File: src/rtl/multi_cycle_pkg.sv
// Shared definitions for the multicycle MIPS controller: FSM states,
// opcodes, funct codes, ALUOp codes and ALU control codes.
package multi_cycle_pkg;

  typedef enum logic [3:0] {
    S_FETCH   = 4'd0,
    S_DECODE  = 4'd1,
    S_MEMADR  = 4'd2,
    S_MEMRD   = 4'd3,
    S_MEMWB   = 4'd4,
    S_MEMWR   = 4'd5,
    S_EXECUTE = 4'd6,
    S_ALUWB   = 4'd7,
    S_BEQEX   = 4'd8,
    S_ADDIEX  = 4'd9,
    S_ADDIWB  = 4'd10,
    S_JEX     = 4'd11
  } state_t;

  // Instruction opcodes
  localparam logic [5:0] OP_RTYPE = 6'b000000;
  localparam logic [5:0] OP_LW    = 6'b100011;
  localparam logic [5:0] OP_SW    = 6'b101011;
  localparam logic [5:0] OP_BEQ   = 6'b000100;
  localparam logic [5:0] OP_ADDI  = 6'b001000;
  localparam logic [5:0] OP_J     = 6'b000010;

  // R-type funct codes
  localparam logic [5:0] FN_ADD = 6'b100000;
  localparam logic [5:0] FN_SUB = 6'b100010;
  localparam logic [5:0] FN_AND = 6'b100100;
  localparam logic [5:0] FN_OR  = 6'b100101;
  localparam logic [5:0] FN_SLT = 6'b101010;

  // ALUOp codes between controller and ALU decoder
  localparam logic [1:0] ALUOP_ADD   = 2'b00;
  localparam logic [1:0] ALUOP_SUB   = 2'b01;
  localparam logic [1:0] ALUOP_FUNCT = 2'b10;

  // ALU control codes
  localparam logic [2:0] ALU_AND = 3'b000;
  localparam logic [2:0] ALU_OR  = 3'b001;
  localparam logic [2:0] ALU_ADD = 3'b010;
  localparam logic [2:0] ALU_SUB = 3'b110;
  localparam logic [2:0] ALU_SLT = 3'b111;

  // True for every opcode the controller knows how to sequence
  function automatic logic op_supported(input logic [5:0] op);
    return (op == OP_RTYPE) || (op == OP_LW) || (op == OP_SW) ||
           (op == OP_BEQ) || (op == OP_ADDI) || (op == OP_J);
  endfunction

endpackage

File: src/rtl/AluDecoder.sv
// ALU decoder: maps ALUOp plus the funct field to the 3-bit ALU control.
module AluDecoder
  import multi_cycle_pkg::*;
(
  input  logic [5:0] funct,
  input  logic [1:0] aluOp,
  output logic [2:0] aluControl
);

  // Fixed add/sub for memory and branch ops, funct decode for R-type
  always_comb begin
    aluControl = ALU_ADD;
    case (aluOp)
      ALUOP_ADD: aluControl = ALU_ADD;
      ALUOP_SUB: aluControl = ALU_SUB;
      ALUOP_FUNCT: begin
        case (funct)
          FN_ADD:  aluControl = ALU_ADD;
          FN_SUB:  aluControl = ALU_SUB;
          FN_AND:  aluControl = ALU_AND;
          FN_OR:   aluControl = ALU_OR;
          FN_SLT:  aluControl = ALU_SLT;
          default: aluControl = ALU_ADD;
        endcase
      end
      default: aluControl = ALU_ADD;
    endcase
  end

endmodule

File: src/rtl/multi_cycle_control.sv
// Multicycle MIPS controller: Moore FSM sequencing the shared datapath,
// with memory-ready handshaking in FETCH, MEMRD and MEMWR.
module multi_cycle_control
  import multi_cycle_pkg::*;
(
  input  logic       clk,
  input  logic       reset,
  input  logic [5:0] Op,
  input  logic [5:0] funct,
  input  logic       zero,
  input  logic       memReady,
  output logic       memRead,
  output logic       memWrite,
  output logic       iorD,
  output logic       irWrite,
  output logic       pcEn,
  output logic [1:0] pcSource,
  output logic       aluSrcA,
  output logic [1:0] aluSrcB,
  output logic [2:0] aluControl,
  output logic       regWrite,
  output logic       regDst,
  output logic       memToReg,
  output logic       badOp
);

  state_t     state_reg;
  state_t     state_next;
  logic [1:0] alu_op;
  logic       pc_write;
  logic       branch;
  logic       mem_read_raw;
  logic       mem_write_raw;
  logic       ir_write_raw;
  logic       reg_write_raw;
  logic       bad_op_raw;

  // State register; reset drops straight back to FETCH
  always_ff @(posedge clk or posedge reset) begin
    if (reset) begin
      state_reg <= S_FETCH;
    end else begin
      state_reg <= state_next;
    end
  end

  // Next-state logic; memReady only matters in the three memory states
  always_comb begin
    state_next = S_FETCH;
    case (state_reg)
      S_FETCH:   state_next = memReady ? S_DECODE : S_FETCH;
      S_DECODE: begin
        case (Op)
          OP_LW, OP_SW: state_next = S_MEMADR;
          OP_RTYPE:     state_next = S_EXECUTE;
          OP_BEQ:       state_next = S_BEQEX;
          OP_ADDI:      state_next = S_ADDIEX;
          OP_J:         state_next = S_JEX;
          default:      state_next = S_FETCH;
        endcase
      end
      S_MEMADR: begin
        if (Op == OP_LW)      state_next = S_MEMRD;
        else if (Op == OP_SW) state_next = S_MEMWR;
        else                  state_next = S_FETCH;
      end
      S_MEMRD:   state_next = memReady ? S_MEMWB : S_MEMRD;
      S_MEMWB:   state_next = S_FETCH;
      S_MEMWR:   state_next = memReady ? S_FETCH : S_MEMWR;
      S_EXECUTE: state_next = S_ALUWB;
      S_ALUWB:   state_next = S_FETCH;
      S_BEQEX:   state_next = S_FETCH;
      S_ADDIEX:  state_next = S_ADDIWB;
      S_ADDIWB:  state_next = S_FETCH;
      S_JEX:     state_next = S_FETCH;
      default:   state_next = S_FETCH;
    endcase
  end

  // Output decode; anything not set for a state stays 0
  always_comb begin
    mem_read_raw  = 1'b0;
    mem_write_raw = 1'b0;
    ir_write_raw  = 1'b0;
    reg_write_raw = 1'b0;
    bad_op_raw    = 1'b0;
    pc_write      = 1'b0;
    branch        = 1'b0;
    iorD          = 1'b0;
    pcSource      = 2'b00;
    aluSrcA       = 1'b0;
    aluSrcB       = 2'b00;
    alu_op        = ALUOP_ADD;
    regDst        = 1'b0;
    memToReg      = 1'b0;
    case (state_reg)
      S_FETCH: begin
        mem_read_raw = 1'b1;
        aluSrcB      = 2'b01;
        ir_write_raw = memReady;
        pc_write     = memReady;
      end
      S_DECODE: begin
        aluSrcB    = 2'b11;
        bad_op_raw = !op_supported(Op);
      end
      S_MEMADR: begin
        aluSrcA = 1'b1;
        aluSrcB = 2'b10;
      end
      S_MEMRD: begin
        mem_read_raw = 1'b1;
        iorD         = 1'b1;
      end
      S_MEMWB: begin
        reg_write_raw = 1'b1;
        memToReg      = 1'b1;
      end
      S_MEMWR: begin
        mem_write_raw = 1'b1;
        iorD          = 1'b1;
      end
      S_EXECUTE: begin
        aluSrcA = 1'b1;
        alu_op  = ALUOP_FUNCT;
      end
      S_ALUWB: begin
        reg_write_raw = 1'b1;
        regDst        = 1'b1;
      end
      S_BEQEX: begin
        aluSrcA  = 1'b1;
        alu_op   = ALUOP_SUB;
        branch   = 1'b1;
        pcSource = 2'b01;
      end
      S_ADDIEX: begin
        aluSrcA = 1'b1;
        aluSrcB = 2'b10;
      end
      S_ADDIWB: begin
        reg_write_raw = 1'b1;
      end
      S_JEX: begin
        pc_write = 1'b1;
        pcSource = 2'b10;
      end
      default: begin
        aluSrcB = 2'b01;
      end
    endcase
  end

  // Enables and requests are masked while reset is held so an aborted
  // instruction can never complete a write during reset
  assign memRead  = mem_read_raw  & ~reset;
  assign memWrite = mem_write_raw & ~reset;
  assign irWrite  = ir_write_raw  & ~reset;
  assign regWrite = reg_write_raw & ~reset;
  assign badOp    = bad_op_raw    & ~reset;
  assign pcEn     = (pc_write | (branch & zero)) & ~reset;

  AluDecoder u_alu_decoder (
    .funct      (funct),
    .aluOp      (alu_op),
    .aluControl (aluControl)
  );

endmodule

File: config.mk
export PLATFORM = ihp-sg13g2
export DESIGN_NAME = multi_cycle_control
export DESIGN_NICKNAME = d
export VERILOG_FILES = /design/src/rtl/multi_cycle_pkg.sv /design/src/rtl/AluDecoder.sv /design/src/rtl/multi_cycle_control.sv
export SDC_FILE = /design/constraint.sdc
export NUM_CORES = 1
export LEC_CHECK = 0
export BUFFER_PORTS_ARGS = -buffer_cell sg13g2_buf_4
export CORE_AREA = 18 18 81 84
export CTS_CLUSTER_DIAMETER = 200
export DETAILED_ROUTE_END_ITERATION = 8
export DIE_AREA = 0 0 99 102
export HOLD_SLACK_MARGIN = 0.05
export SLEW_MARGIN = 20
export SYNTH_ARGS = -nofsm -noshare
export SYNTH_HDL_FRONTEND = slang
export SYNTH_SLANG_ARGS = --single-unit
File: constraint.sdc
create_clock -name clk -period 1.1 [get_ports clk]
set_input_delay 0.22 -clock clk [delete_from_list [all_inputs] [get_ports clk]]
set_output_delay 0.22 -clock clk [all_outputs]
set_load 0.1 [all_outputs]
* After elaboration in Yosys (flattened, before gate mapping)
Cells that the tools add are included.
** Storage, ports and cells
- Register bits :: 4
- Input port bits :: 16
- Logic and storage cells :: 70
** Cells by class
- Equal/unequal tests :: 22
- Mux-type cells :: 23
- Bitwise operators :: 9
- Reduce and logical (&&, ||, !) cells :: 15
** Operators by type and width (number)
- $eq 6x6->1 const B :: 6
- $pmux 4 s7 :: 1
- $pmux 4 s5 :: 1
- $eq 4x3->1 const B :: 4
- $eq 4x4->1 const B :: 4
- $mux 3 :: 4
- $pmux 3 s4 :: 1
- $mux 1 :: 11
- $eq 4x2->1 const B :: 2
- $pmux 2 s2 :: 2
- $reduce_or 2->1 :: 4
- $reduce_or 8->1 :: 1
- $and 1x1->1 :: 7
- $eq 6x2->1 const B :: 1
- $eq 6x3->1 const B :: 1
- $eq 6x4->1 const B :: 1
- $logic_not 6->1 :: 1
- $pmux 2 s3 :: 1
- $pmux 3 s2 :: 1
- $logic_or 1x1->1 :: 5
- $eq 4x1->1 const B :: 1
- $logic_not 4->1 :: 1
- $reduce_or 4->1 :: 1
- $reduce_or 3->1 :: 1
- 6 further kinds :: 6

* Longest topological paths before layout
Gate-level depths: netlist of run 1.
- Depth in word-level cells :: 9
- Gate-level depth with buffers :: 6
- Gate-level depth less buffers :: 4

* Cells and area by module
Synthesis of run 1 repeated with hierarchy kept, for this count alone.
** Unflattened totals
- Cells, all modules :: 91
- Area, all modules :: 1124.8 µm²
** By module, submodules not included
- multi_cycle_control :: times used 1, cells an instance 79, area an instance 1015.9 µm², seq. area each 196.0 µm²
- AluDecoder :: times used 1, cells an instance 12, area an instance 108.9 µm², seq. area each 0.0 µm²

* Worst setup path before layout of run 1
No wires, ideal clock.
- Path kind :: flip-flop to output port
- From :: reg state_reg[3]
- To :: out aluControl[2]
- Data arrival time :: 1.923 ns
- Data required time :: 0.880 ns
- Path slack :: -1.043 ns
- Stages on the path, launching flop included :: 5
- Path buffers :: 1
- Path through :: dfrbpq_1 buf_4 nand2b_1 nor3_1 or2_1
** On the way
- Word-level cells in the longest chain between the ends :: 4
** Ends and longest elaborated chain
- from (decl) :: line multi_cycle_control.sv:27 : state_t state_reg;
- from (signal assigned) :: line multi_cycle_control.sv:43 : state_reg <= state_next;
- $eq 4x4->1 or $eq 4x3->1 (tied branches) :: line multi_cycle_control.sv:96 : case (state_reg)
- $pmux 2 s2 (*) :: line multi_cycle_control.sv:96
- $eq 2x2->1 or $eq 2x1->1 (tied branches) :: line AluDecoder.sv:13 : case (aluOp)
- $pmux 3 s2 (*) :: line AluDecoder.sv:13
- to (decl) :: line multi_cycle_control.sv:20 : output logic [2:0] aluControl,
Every way passes the cells marked *; elsewhere a longest branch is shown, timed or not.

* Worst setup path after layout of run 1
- From :: reg state_reg[1]
- To :: out aluControl[1]
The elaborated chain is that of the path after synthesis.

==> impl.org, run 1 <==
** Detailed routing
- Metal4 wirelength from detailed routing :: 56 um
- Per-cell routed wire length :: 20.9 um
- After the first detailed-routing iteration, the DRC count stood at 66.
- Vias :: 835
- Number of antenna-violating nets in the routed design :: 0
- For this run, the detailed router's first-pass iteration total came to 4.
- For this block, wires on Metal2 add up to 2.17 mm.
- DR DRC count :: 0
- In the routed layout, each cell is associated on average with a via count of 5.19.
- Wire segments on Metal3 add up to 1.13 mm in the final route.
- Wires add up to 3.36 mm.

** Setup path
- Maximum fanout along the worst path :: 3
- The startpoint identified for the worst register-to-register timing path is state_reg[1].
- At the worst endpoint, the arrival time is 930 ps.
- The slowest stage of the critical path belongs to the cell sg13g2_dfrbpq_2.
- Critical path endpoint category :: output pin
- Critical path start-end classification :: flop to output pin
- Worst Setup SP :: state_reg[1]
- Worst setup path end :: aluControl[1]
- Max incr delay on CP :: 200 ps
- Walking the worst path, the cells encountered are nor2b_2 > nand4_1 > buf_2 > nand2b_1 > buf_8.
- For flop-to-flop paths, the worst setup slack is 100 ps.
- In this run the critical register-to-register path is captured at state_reg[0].
- The worst setup path is launched from a flop.
- For the worst flop-to-flop path, the logic depth is 7.
- Critical path required time :: 880 ps

** Clock tree
- Number of buffers created by CTS :: 3
- CTS built an H-tree with a depth of 1.
- Max Buffers Root-to-Sink :: 2
- TritonCTS built the clock tree.
- Clock input transition at the sequential cells of the worst setup and hold paths :: 30 ps
- Post-CTS Hold Buffers :: 0
- CTS Root Buffer Type :: sg13g2_buf_2
- The later pin in the worst-skew pair is clocked with a latency of 130 ps.
- Clock tree sinks :: 4

** Timing
- Remaining max-slew budget at the tightest pin :: 0.931
- Static timing analysis puts the maximum clock frequency at 869 MHz.
- Tightest hold margin :: 324 ps
- For the finished layout, the period the worst path requires is 1150 ps.
- Max-fanout violation count :: 0
- For the pin with the worst max-slew slack, the measured transition is 173 ps.
- Dividing the final minimum period by the clock period gives 1.05.
- Setup skew after layout :: 3.39 ps
- The number of max-slew violations in the final report was 0.
- The final-report hold violation count came to 0.
- Setup violations remaining at the end of the flow were counted as 10.
- RSZ-0062 raised after global routing :: yes
- Setup slack after layout :: -50.6 ps

** Hold path
- Path type of the worst min-delay path :: primary input to flop

** Outcome
- Outcome :: complete, but fails checks
- Violations in the final reports :: negative setup slack

** Die
- Die X-Extent :: 99 um
- During I/O placement, the number of pins put on the boundary was 33.
- Placement Rows :: 17
- The region available for standard cell placement spans 4010 sq um.
- Die height :: 102 um
- Starting Density :: 0.282
- The floorplan step defined a die boundary enclosing 10,100 sq um.
- Tapcells inserted :: 0

** Synthesis
- Dominant cell by count in the synthesized netlist :: sg13g2_nor2_1
- Yosys attributes the largest share of cell area to sg13g2_dfrbpq_1, sg13g2_nor2_1, sg13g2_o21ai_1.
- The synthesized netlist occupies a cell area of 1130 sq um.
- Synthesis produced a netlist with a net count of 110.
- Area share of the leading cell type in the synthesized netlist :: 0.173
- In the synthesized netlist, the number of instances is 94.
- Yosys top cell by area :: sg13g2_dfrbpq_1
- Of the total synthesized cell area, the portion taken by AND, OR, NAND and NOR gates is 0.488.
- The share of the synthesized area in compound gates (AO/OA/AOI/OAI) came to 0.138.
- Largest family of logic cells by synthesized area :: simple AND/OR/NAND/NOR gates
- Portion of the post-synthesis area used by sequential elements :: 0.173
- For this run, the number of Yosys warnings is 1.
- FF+latch count, synth :: 4
- Most frequently used flop master after synthesis :: sg13g2_dfrbpq_1
- After synthesis, the share of cell area in mux cells is 0.0321.
- The commonest cells after synthesis are sg13g2_nor2_1, sg13g2_o21ai_1, sg13g2_nand2b_1.
- Of the total synthesized cell area, the portion taken by XOR and XNOR cells is 0.0385.
- Count of distinct cell types in the synthesized netlist :: 27
- Synthesized area divided by synthesized cell count :: 12.0 sq um

** Placement
- Routability congestion estimate from global placement :: 0.522
- The placed instances occupy a cell area of 1770 sq um.
- Prior to clock tree synthesis, the placed netlist has a worst setup slack of -34.4 ps.
- Final HPWL DP :: 2.69 mm
- I/O Buffers :: 32

** Pwr
- Power spread over the standard cell area amounts to 841 nW/um^2.
- Post-layout total power :: 1760 uW
- Worst vdd rail ir drop :: 7.07 mV
- In this run the static leakage power is 0.138 uW.

** Final layout
- Layout overhead on the synthesized area :: 85.7%
- Total non-filler cell area in the finished layout :: 2100 sq um
- Number of flip-flops in the largest register :: 4
- 0 antenna diodes ended up in the layout.
- Total Nets Final :: 178
- Of the cells placed in the final design, the portion with a size suffix greater than 1 is 0.478.

** Global route
- First-pass GRT wire length :: 5.50 mm
- Overflow left after global routing :: 0
- Entering global routing, the biggest net connects 8 pins.
- The via count of the first global-routing pass came to 893.
- Antenna violations before repair :: 0
- Across every metal layer, demand over resource in global routing totals 0.0471.

** Run
- Maxcap violations :: 0
## report_power, final
part | switching (uW) | internal, uW
clock | 34.4 | 63.3
combinational | 791 | 567
sequential | 45.8 | 262
## cells by family after synthesis
| group | Yosys count |
|---|---|
| buffers and inverters | 12 |
| multiplexers | 2 |
| flip-flops | 4 |
| AND/OR/NAND/NOR | 57 |
| AO/OA/AOI/OAI | 16 |
| XOR/XNOR | 3 |
## worst max-delay path, delay by kind of cell, from the launching register on
family	cells	cell delay, ps
AND/OR/NAND/NOR	3	350
flip-flops	1	200
buffers and inverters	2	240
## layer usage
layer / global-route usage / vias to the layer above / part of all wire
Metal1: - / 466 / -
Metal2: 0.137 / 357 / 0.65
Metal5: 0 / - / 0
Metal3: 0.0595 / 12 / 0.34
Metal4: 0 / 0 / 0.017
## layout make-up
type	count	area [sq um]
sequential	4	203
fill	246	1910
multi-input combinational	78	894
timing repair buffer	69	933
clock buffer	4	34.5
inverter	6	34.5
## through the flow
step	utilization	TNS, ps	std cells
2_1_floorplan	-	-2630	94
3_3_place_gp	0.442	0	147
3_5_place_dp	0.442	-39.6	147
4_1_cts	0.497	-360	156
5_1_grt	0.524	-1150	161
6_report	0.524	-351	161
## timing repair
item | 4_1_cts | 5_1_grt
gates resized for setup | 21 | 13
setup endpoints to repair | 16 | 19
setup buffers | 6 | 6
pin swaps | 10 | 12
## worst min path at each step
stage	depth (start not counted)	start	to	slack, ps
6_report	3	Op[3]	state_reg[2]	320
5_1_grt	3	Op[3]	state_reg[1]	350
4_1_cts	3	Op[3]	state_reg[2]	330
3_5_place_dp	2	state_reg[3]	state_reg[0]	390
3_3_place_gp	2	state_reg[3]	state_reg[0]	390
2_1_floorplan	2	Op[3]	state_reg[2]	350
## cells in the final DEF (no fill, tap or decap), types with 5 or more instances in the layout
cell / instances
sg13g2_buf_2: 12
sg13g2_buf_1: 25
sg13g2_nor2_2: 7
sg13g2_nand2b_1: 5
sg13g2_inv_1: 5
sg13g2_buf_8: 17
sg13g2_buf_4: 19
sg13g2_nand3_1: 5
sg13g2_nor2_1: 6
sg13g2_o21ai_1: 9
Power figures use the tool's default switching activity.
==> run 2, diff against run 1 <==
==> constraint.sdc (replaced) <==
create_clock -name clk -period 1.1 [get_ports clk]
set_input_delay 0.11 -clock clk [delete_from_list [all_inputs] [get_ports clk]]
set_output_delay 0.11 -clock clk [all_outputs]
set_load 0.1 [all_outputs]
==> run 2 against run 1 <==
Effect of this change:
- critical endpoint is now regWrite
- combinational power fell by 12%
- the run now ends clean
- hold slack got worse by 120 ps
- via count fell by 6.9%
- non-clock buffer count shrank 14
==> impl.org, run 2 (synthesis gave the netlist of run 1 again) <==
** Setup path
- Together, buffers and inverters on the worst path number 3.
- STA classifies the critical path startpoint as a flop.
- In this run the critical register-to-register path is launched from state_reg[2].
- At the worst endpoint, the required time is 990 ps.
- In this run the worst path has a maximum fanout of 6.
- Critical path start-end classification :: flop to output pin
- The largest individual stage delay along the critical path comes from the cell sg13g2_dfrbpq_2.
- The critical path starts at state_reg[3].
- Max incr delay on CP :: 210 ps
- The worst setup path is captured at an output pin.
- Traced cell by cell, the critical path runs through buf_2 > nand2b_1 > buf_2 > nor2_2 > a21oi_2 > nor2_2 > buf_8.
- Largest delay contributor family on the critical path :: buffers and inverters
- Data arrival time of the worst path :: 960 ps

** Timing
- Setup slack after layout :: 34.8 ps
- Transition time of the tightest slew-check pin :: 176 ps
- Max Slew Vio Count :: 0
- Setup skew after layout :: 3.97 ps
- Measured against its own limit, the worst slew margin works out to 0.930.
- For this run, the top clock speed supported by timing is 939 MHz.
- RSZ-0062 raised after global routing :: yes
- Count of endpoints failing hold in the final timing report :: 0
- Time the worst path needs with I/O delays and setup :: 1070 ps
- Count of endpoints failing setup in the final report :: 0
- Hold timing on the final database bottoms out at a slack of 204 ps.
- Dividing the final minimum period by the clock period gives 0.968.
- The number of max-fanout violations in the final report came to 0.

** Clock tree
- Counting every sink on the clock net gives 4.
- CTS tree :: done
- Clock latency on the worst-skew pair, taken at its later pin, is 140 ps.
- Counting along the longest clock path gives a buffer depth of 2.
- Clock tree synthesis selected as its root buffer the cell sg13g2_buf_2.
- H-tree depth reported by CTS :: 1
- Number of buffers created by CTS :: 3
- After clock tree synthesis, the clock-pin slew on the worst setup and hold paths is 30 ps.

** Detailed routing
- In the final routing, the length of wire on Metal2 measures 1.78 mm.
- Metal4 wirelength from detailed routing :: 18 um
- Iteration-0 DRC count of the detailed router :: 35
- After detailed routing, the number of remaining DRC violations is 0.
- Per-cell routed wire length :: 21.0 um
- Aggregate routed wire length :: 3.08 mm
- In the routed layout, each cell is associated on average with a via count of 5.29.
- Routed length on Metal3 :: 1.28 mm
- Before antenna repair, the detailed router went through 4 iterations.
- The count of nets left with antenna violations once routing finished came out at 0.
- Vias :: 777

** Die
- The die covers 10,100 sq um.
- # IOs :: 33
- Die X-Extent :: 99 um
- For this configuration, the core starts out at a cell density of 0.282.
- During tapcell insertion the tool placed 0 well taps.
- Core Footprint :: 4010 sq um
- In this run the vertical extent of the chip is 102 um.
- Placement Rows :: 17

** Run
- Maxcap violations :: 0

** Final layout
- The top cell types in the final layout, fill and taps aside, are sg13g2_buf_4, sg13g2_buf_1, sg13g2_o21ai_1, sg13g2_buf_8.
- Most common cell after layout, fill and taps aside :: sg13g2_buf_4
- The register with the most flip-flops in the layout has 4 of them.
- Layout cell share with drive strength beyond 1 :: 0.429
- The finished layout holds 147 standard cells, fillers aside.
- Summing all multi-input logic gate instances after layout gives 865 sq um.
- Antenna cells :: 0
- The filler cells instantiated in the layout total 255.
- Compared with the post-synthesis result, the final layout area differs by 64.5%.
- Total Nets Final :: 164
- Reg area :: 203 sq um

** Pwr
- Summed over all nets, the switching power comes to 836 uW.
- Internal power :: 767 uW
- Dividing total power by cell area gives a power density of 862 nW/um^2.
- Combinational share of power :: 0.750
- Worst vdd rail ir drop :: 11.4 mV
- Of the total power, the clock network draws 0.064.
- Of the total power, registers draw 0.185.
- In this run the static leakage power is 0.149 uW.
- Of the total power, the share spent switching nets is 0.521.

** Global route
- Entering global routing, the biggest net connects 9 pins.
- After global routing the overflow that remains totals 0.
- In the global route stage, overall resource usage came out at 0.0436.
- First-pass GRT wire length :: 4.96 mm
- The initial antenna violation count was 0.
- The via count of the first global-routing pass is 815.

** Placement
- Number of cells in the design after placement :: 133
- Final HPWL DP :: 2.59 mm
- Prior to clock tree synthesis, the placed netlist has a worst setup slack of 88.8 ps.
- I/O Buffers :: 32
- At the end of routability-driven placement, the weighted congestion stood at 0.499.

** Hold path
- In this run the most critical hold path is launched from Op[3].
- Path type of the worst min-delay path :: primary input to flop

** Outcome
- Outcome :: completed
[run 2: power groups by stage]
stage	clock network [uW]	logic (uW)	registers (uW)
after global routing	113	1270	301
final	103	1200	297
after CTS	105	1100	318
after detailed placement	0	1070	310
after floorplan	0	906	269
after global placement	0	1070	306
[run 2: worst paths after layout]
check                           cells after the start  slack (ps)            to
worst max-delay path                                7          30      regWrite
worst min-delay path                                3         200  state_reg[2]
worst max register to register                      5         160  state_reg[0]
worst min register to register                      4         440  state_reg[2]
max in group asynchronous                           2         760  state_reg[3]
min in group asynchronous                           2         320  state_reg[0]
[run 2: timing repair]
action	in CTS	in global routing
resized for setup	11	6
pin swaps	1	3
hold buffers	0	0
setup buffers	1	9
endpoints found under the setup margin	8	12
[run 2: metal layers]
layer	global-route usage	part of all wire
Metal2	0.114	0.58
Metal3	0.0650	0.42
Metal4	0	0.0058
Metal5	0	0
[run 2: worst min-delay path: cells and delay by family]
family / cells / cell delay (ps)
buf+inv: 1 / 70
simple gates: 2 / 120
[run 2: layout make-up]
| type | count | area share |
|---|---|---|
| clock buffer | 4 | 0.0185 |
| inverter | 6 | 0.0185 |
| multi-input combinational | 78 | 0.465 |
| sequential | 4 | 0.109 |
| timing repair buffer | 55 | 0.388 |
[run 2: stage by stage]
step / TNS (ps) / area (sq um) / total power (uW) / util
after floorplan: -1420 / 1240 / 1170 / -
after detailed placement: 0 / 1650 / 1380 / 0.412
after global placement: 0 / 1650 / 1380 / 0.412
final: 0 / 1860 / 1600 / 0.464
after CTS: -7.09 / 1760 / 1520 / 0.439
after global routing: -134 / 1860 / 1680 / 0.464
==> run 3, diff against run 2 <==
Settings changed: MAX_ROUTING_LAYER set to Metal4, SETUP_SLACK_MARGIN set to 0.2.
==> run 3 against run 2 <==
Effect of this change:
- core utilization up 8.6 points
- critical endpoint is now aluControl[1]
- via count rose by 12%
- routed wire length rose by 19%
==> impl.org, run 3 (synthesis gave the netlist of run 1 again) <==
** Outcome
- Outcome :: completed

** Placement
- Before CTS, the worst setup slack after placement is 82.3 ps.
- Once placement completed, the tool counted placed cells totaling 132.
- Detailed placement finished with a half-perimeter wire length of 2.61 mm.
- Post-detailed-placement cell area :: 1660 sq um
- I/O Buffers :: 32
- Routability congestion estimate from global placement :: 0.655

** Pwr
- Switching part of the total :: 0.482
- Of the total power, registers draw 0.161.
- Pwr per Cell Area :: 866 nW/um^2
- In this run the power spent charging and discharging nets is 921 uW.
- Worst vdd rail ir drop :: 8.65 mV
- The internal portion of the total power is 989 uW.
- Combinational share of power :: 0.784
- Clock power share :: 0.055
- In this run the static leakage power is 0.141 uW.

** Setup path
- Cell with the largest stage delay on the worst path :: sg13g2_dfrbpq_2
- On the worst path, the slowest cell contributes a delay of 200 ps.
- The critical path is of the flop to output pin type.
- Critical path required time :: 990 ps
- In this run the worst path has a maximum fanout of 4.
- Type of origin of the critical path :: flop
- In this design, the largest share of critical-path delay is due to simple AND/OR/NAND/NOR gates.
- Traced cell by cell, the critical path runs through nor2b_2 > nand4_1 > buf_2 > nand2b_2 > buf_8.
- Cell count along the critical path :: 5
- Number of cells on the worst reg-to-reg path :: 7
- Data arrival time of the worst path :: 980 ps
- Critical path endpoint category :: output pin
- The number of buffers and inverters on the critical path is 2.

** Timing
- Timing would allow up to 914 MHz.
- The final-report hold violation count is 0.
- In this run the tightest slew margin relative to its limit is 0.932.
- Time the worst path needs with I/O delays and setup :: 1090 ps
- Setup skew after layout :: 1.33 ps
- The number of max-fanout violations in the final report was 0.
- Final worst-path cycle share :: 0.995
- Transition time of the tightest slew-check pin :: 172 ps
- The number of max-slew violations in the final report came to 0.
- Count of endpoints failing setup in the final report :: 0
- Setup repair after global routing could not meet its margin everywhere.
- Across all hold checks on the routed design, the worst slack comes to 202 ps.
- Setup slack after layout :: 5.96 ps

** Clock tree
- Worst-skew pair later-pin latency :: 140 ps
- Clock tree sinks :: 4
- Number of buffers created by CTS :: 3
- Clock input transition at the sequential cells of the worst setup and hold paths :: 30 ps
- CTS tree :: done
- H-tree depth reported by CTS :: 1
- CTS Root Buffer Type :: sg13g2_buf_2
- In this run the deepest clock path goes through 2 buffers.

** Detailed routing
- The first detailed-routing pass ran for 4 iterations.
- Number of vias per cell after detailed routing :: 5.53
- Iteration-0 DRC count of the detailed router :: 78
- Wl on Metal2 :: 2.26 mm
- Detailed routing placed a total of 89 um of wire on Metal4.
- DR DRC count :: 0
- After detailed routing, the average wire length per cell comes to 23.4 um.
- The routed design uses 1.32 mm of Metal3 wire.
- For this block, the routed nets add up to 3.68 mm of wire.
- The routed layout has 868 vias.
- The count of nets left with antenna violations once routing finished came out at 0.

** Global route
- In the global route stage, overall resource usage came out at 0.0609.
- Largest net degree at the start of global routing :: 9
- The via count of the first global-routing pass came to 833.
- The first global-routing pass estimated 5.02 mm of wire.
- After global routing the overflow that remains totals 0.
- Antenna violations before repair :: 0

** Final layout
- In the final design database the tool counted 174 nets.
- Total non-filler cell area in the finished layout :: 2210 sq um
- For this run, the share of the core covered by cells in the final layout is 0.550.
- Relative to the synthesized area, the layout overhead comes to 95.2%.
- The repair_antennas step left the layout with diodes totalling 0.
- The library cells used most frequently in the layout, excluding fill and tap cells, are sg13g2_buf_1, sg13g2_buf_4, sg13g2_buf_8.
- Layout cell share with drive strength beyond 1 :: 0.535
- The register with the most flip-flops in the layout has 4 of them.
- After the flow finishes, the layout carries non-filler instances totaling 157.

** Die
- Area of the die :: 10,100 sq um
- The initialized floorplan defines 17 standard-cell rows.
- The die is 99 um wide.
- Core Footprint :: 4010 sq um
- For this design the top-level I/O count stands at 33.
- Tapcells inserted :: 0
- Starting Density :: 0.282
- Die height :: 102 um

** Hold path
- Counting instances, the worst hold path has a depth of 3.
- The worst hold path belongs to the class primary input to flop.

** Run
- Maxcap violations :: 0
[run 3: cell type report]
class                           count  area (sq um)
Multi-Input combinational cell     78           905
Timing Repair Buffer               65          1030
Clock buffer                        4          34.5
Sequential cell                     4           203
Inverter                            6          36.3
Fill cell                         217          1800
[run 3: stage by stage]
stage                     power, uW  setup TNS [ps]
final                          1910               0
after global routing           2000            -115
after CTS                      1700               0
after detailed placement       1380               0
after global placement         1380               0
after floorplan                1180           -1420
[run 3: metal layers]
metal / part of all wire / vias up / global-route usage
Metal1: - / 460 / -
Metal2: 0.62 / 393 / 0.125
Metal3: 0.36 / 15 / 0.0583
Metal4: 0.024 / 0 / 0
Metal5: 0 / - / -
[run 3: path summary, 6_finish.rpt]
| kind | start | endpoint | slack (ps) |
|---|---|---|---|
| min in group asynchronous | reset | state_reg[2] | 310 |
| hold reg to reg | state_reg[2] | state_reg[3] | 480 |
| hold / removal | Op[3] | state_reg[2] | 200 |
| setup reg to reg | state_reg[1] | state_reg[1] | 90 |
| setup / recovery | state_reg[1] | aluControl[1] | 6 |
| max in group asynchronous | reset | state_reg[3] | 770 |
[run 3: power groups by stage]
stage / combinational [uW] / clock [uW] / sequential [uW]
after floorplan: 909 / 0 / 269
after global placement: 1070 / 0 / 308
after detailed placement: 1070 / 0 / 307
after CTS: 1290 / 105 / 303
after global routing: 1580 / 114 / 311
final: 1500 / 105 / 307
[run 3: worst reg2reg max path, stage delays in order, from the launching register on]
cell and delay [ps]:
sg13g2_dfrbpq_2 200, sg13g2_buf_2 90, sg13g2_buf_8 80, sg13g2_nand2b_2 140
sg13g2_buf_8 100, sg13g2_nor4_2 150, sg13g2_nand2b_1 90, sg13g2_nand4_1 50
[run 3: what timing repair did]
item                                    in CTS  in global routing
hold buffers                                 0                  0
pin swaps                                    7                 14
setup buffers                               10                 11
endpoints found under the setup margin      20                 21
gates resized for setup                     27                 21
cloned                                       0                  0
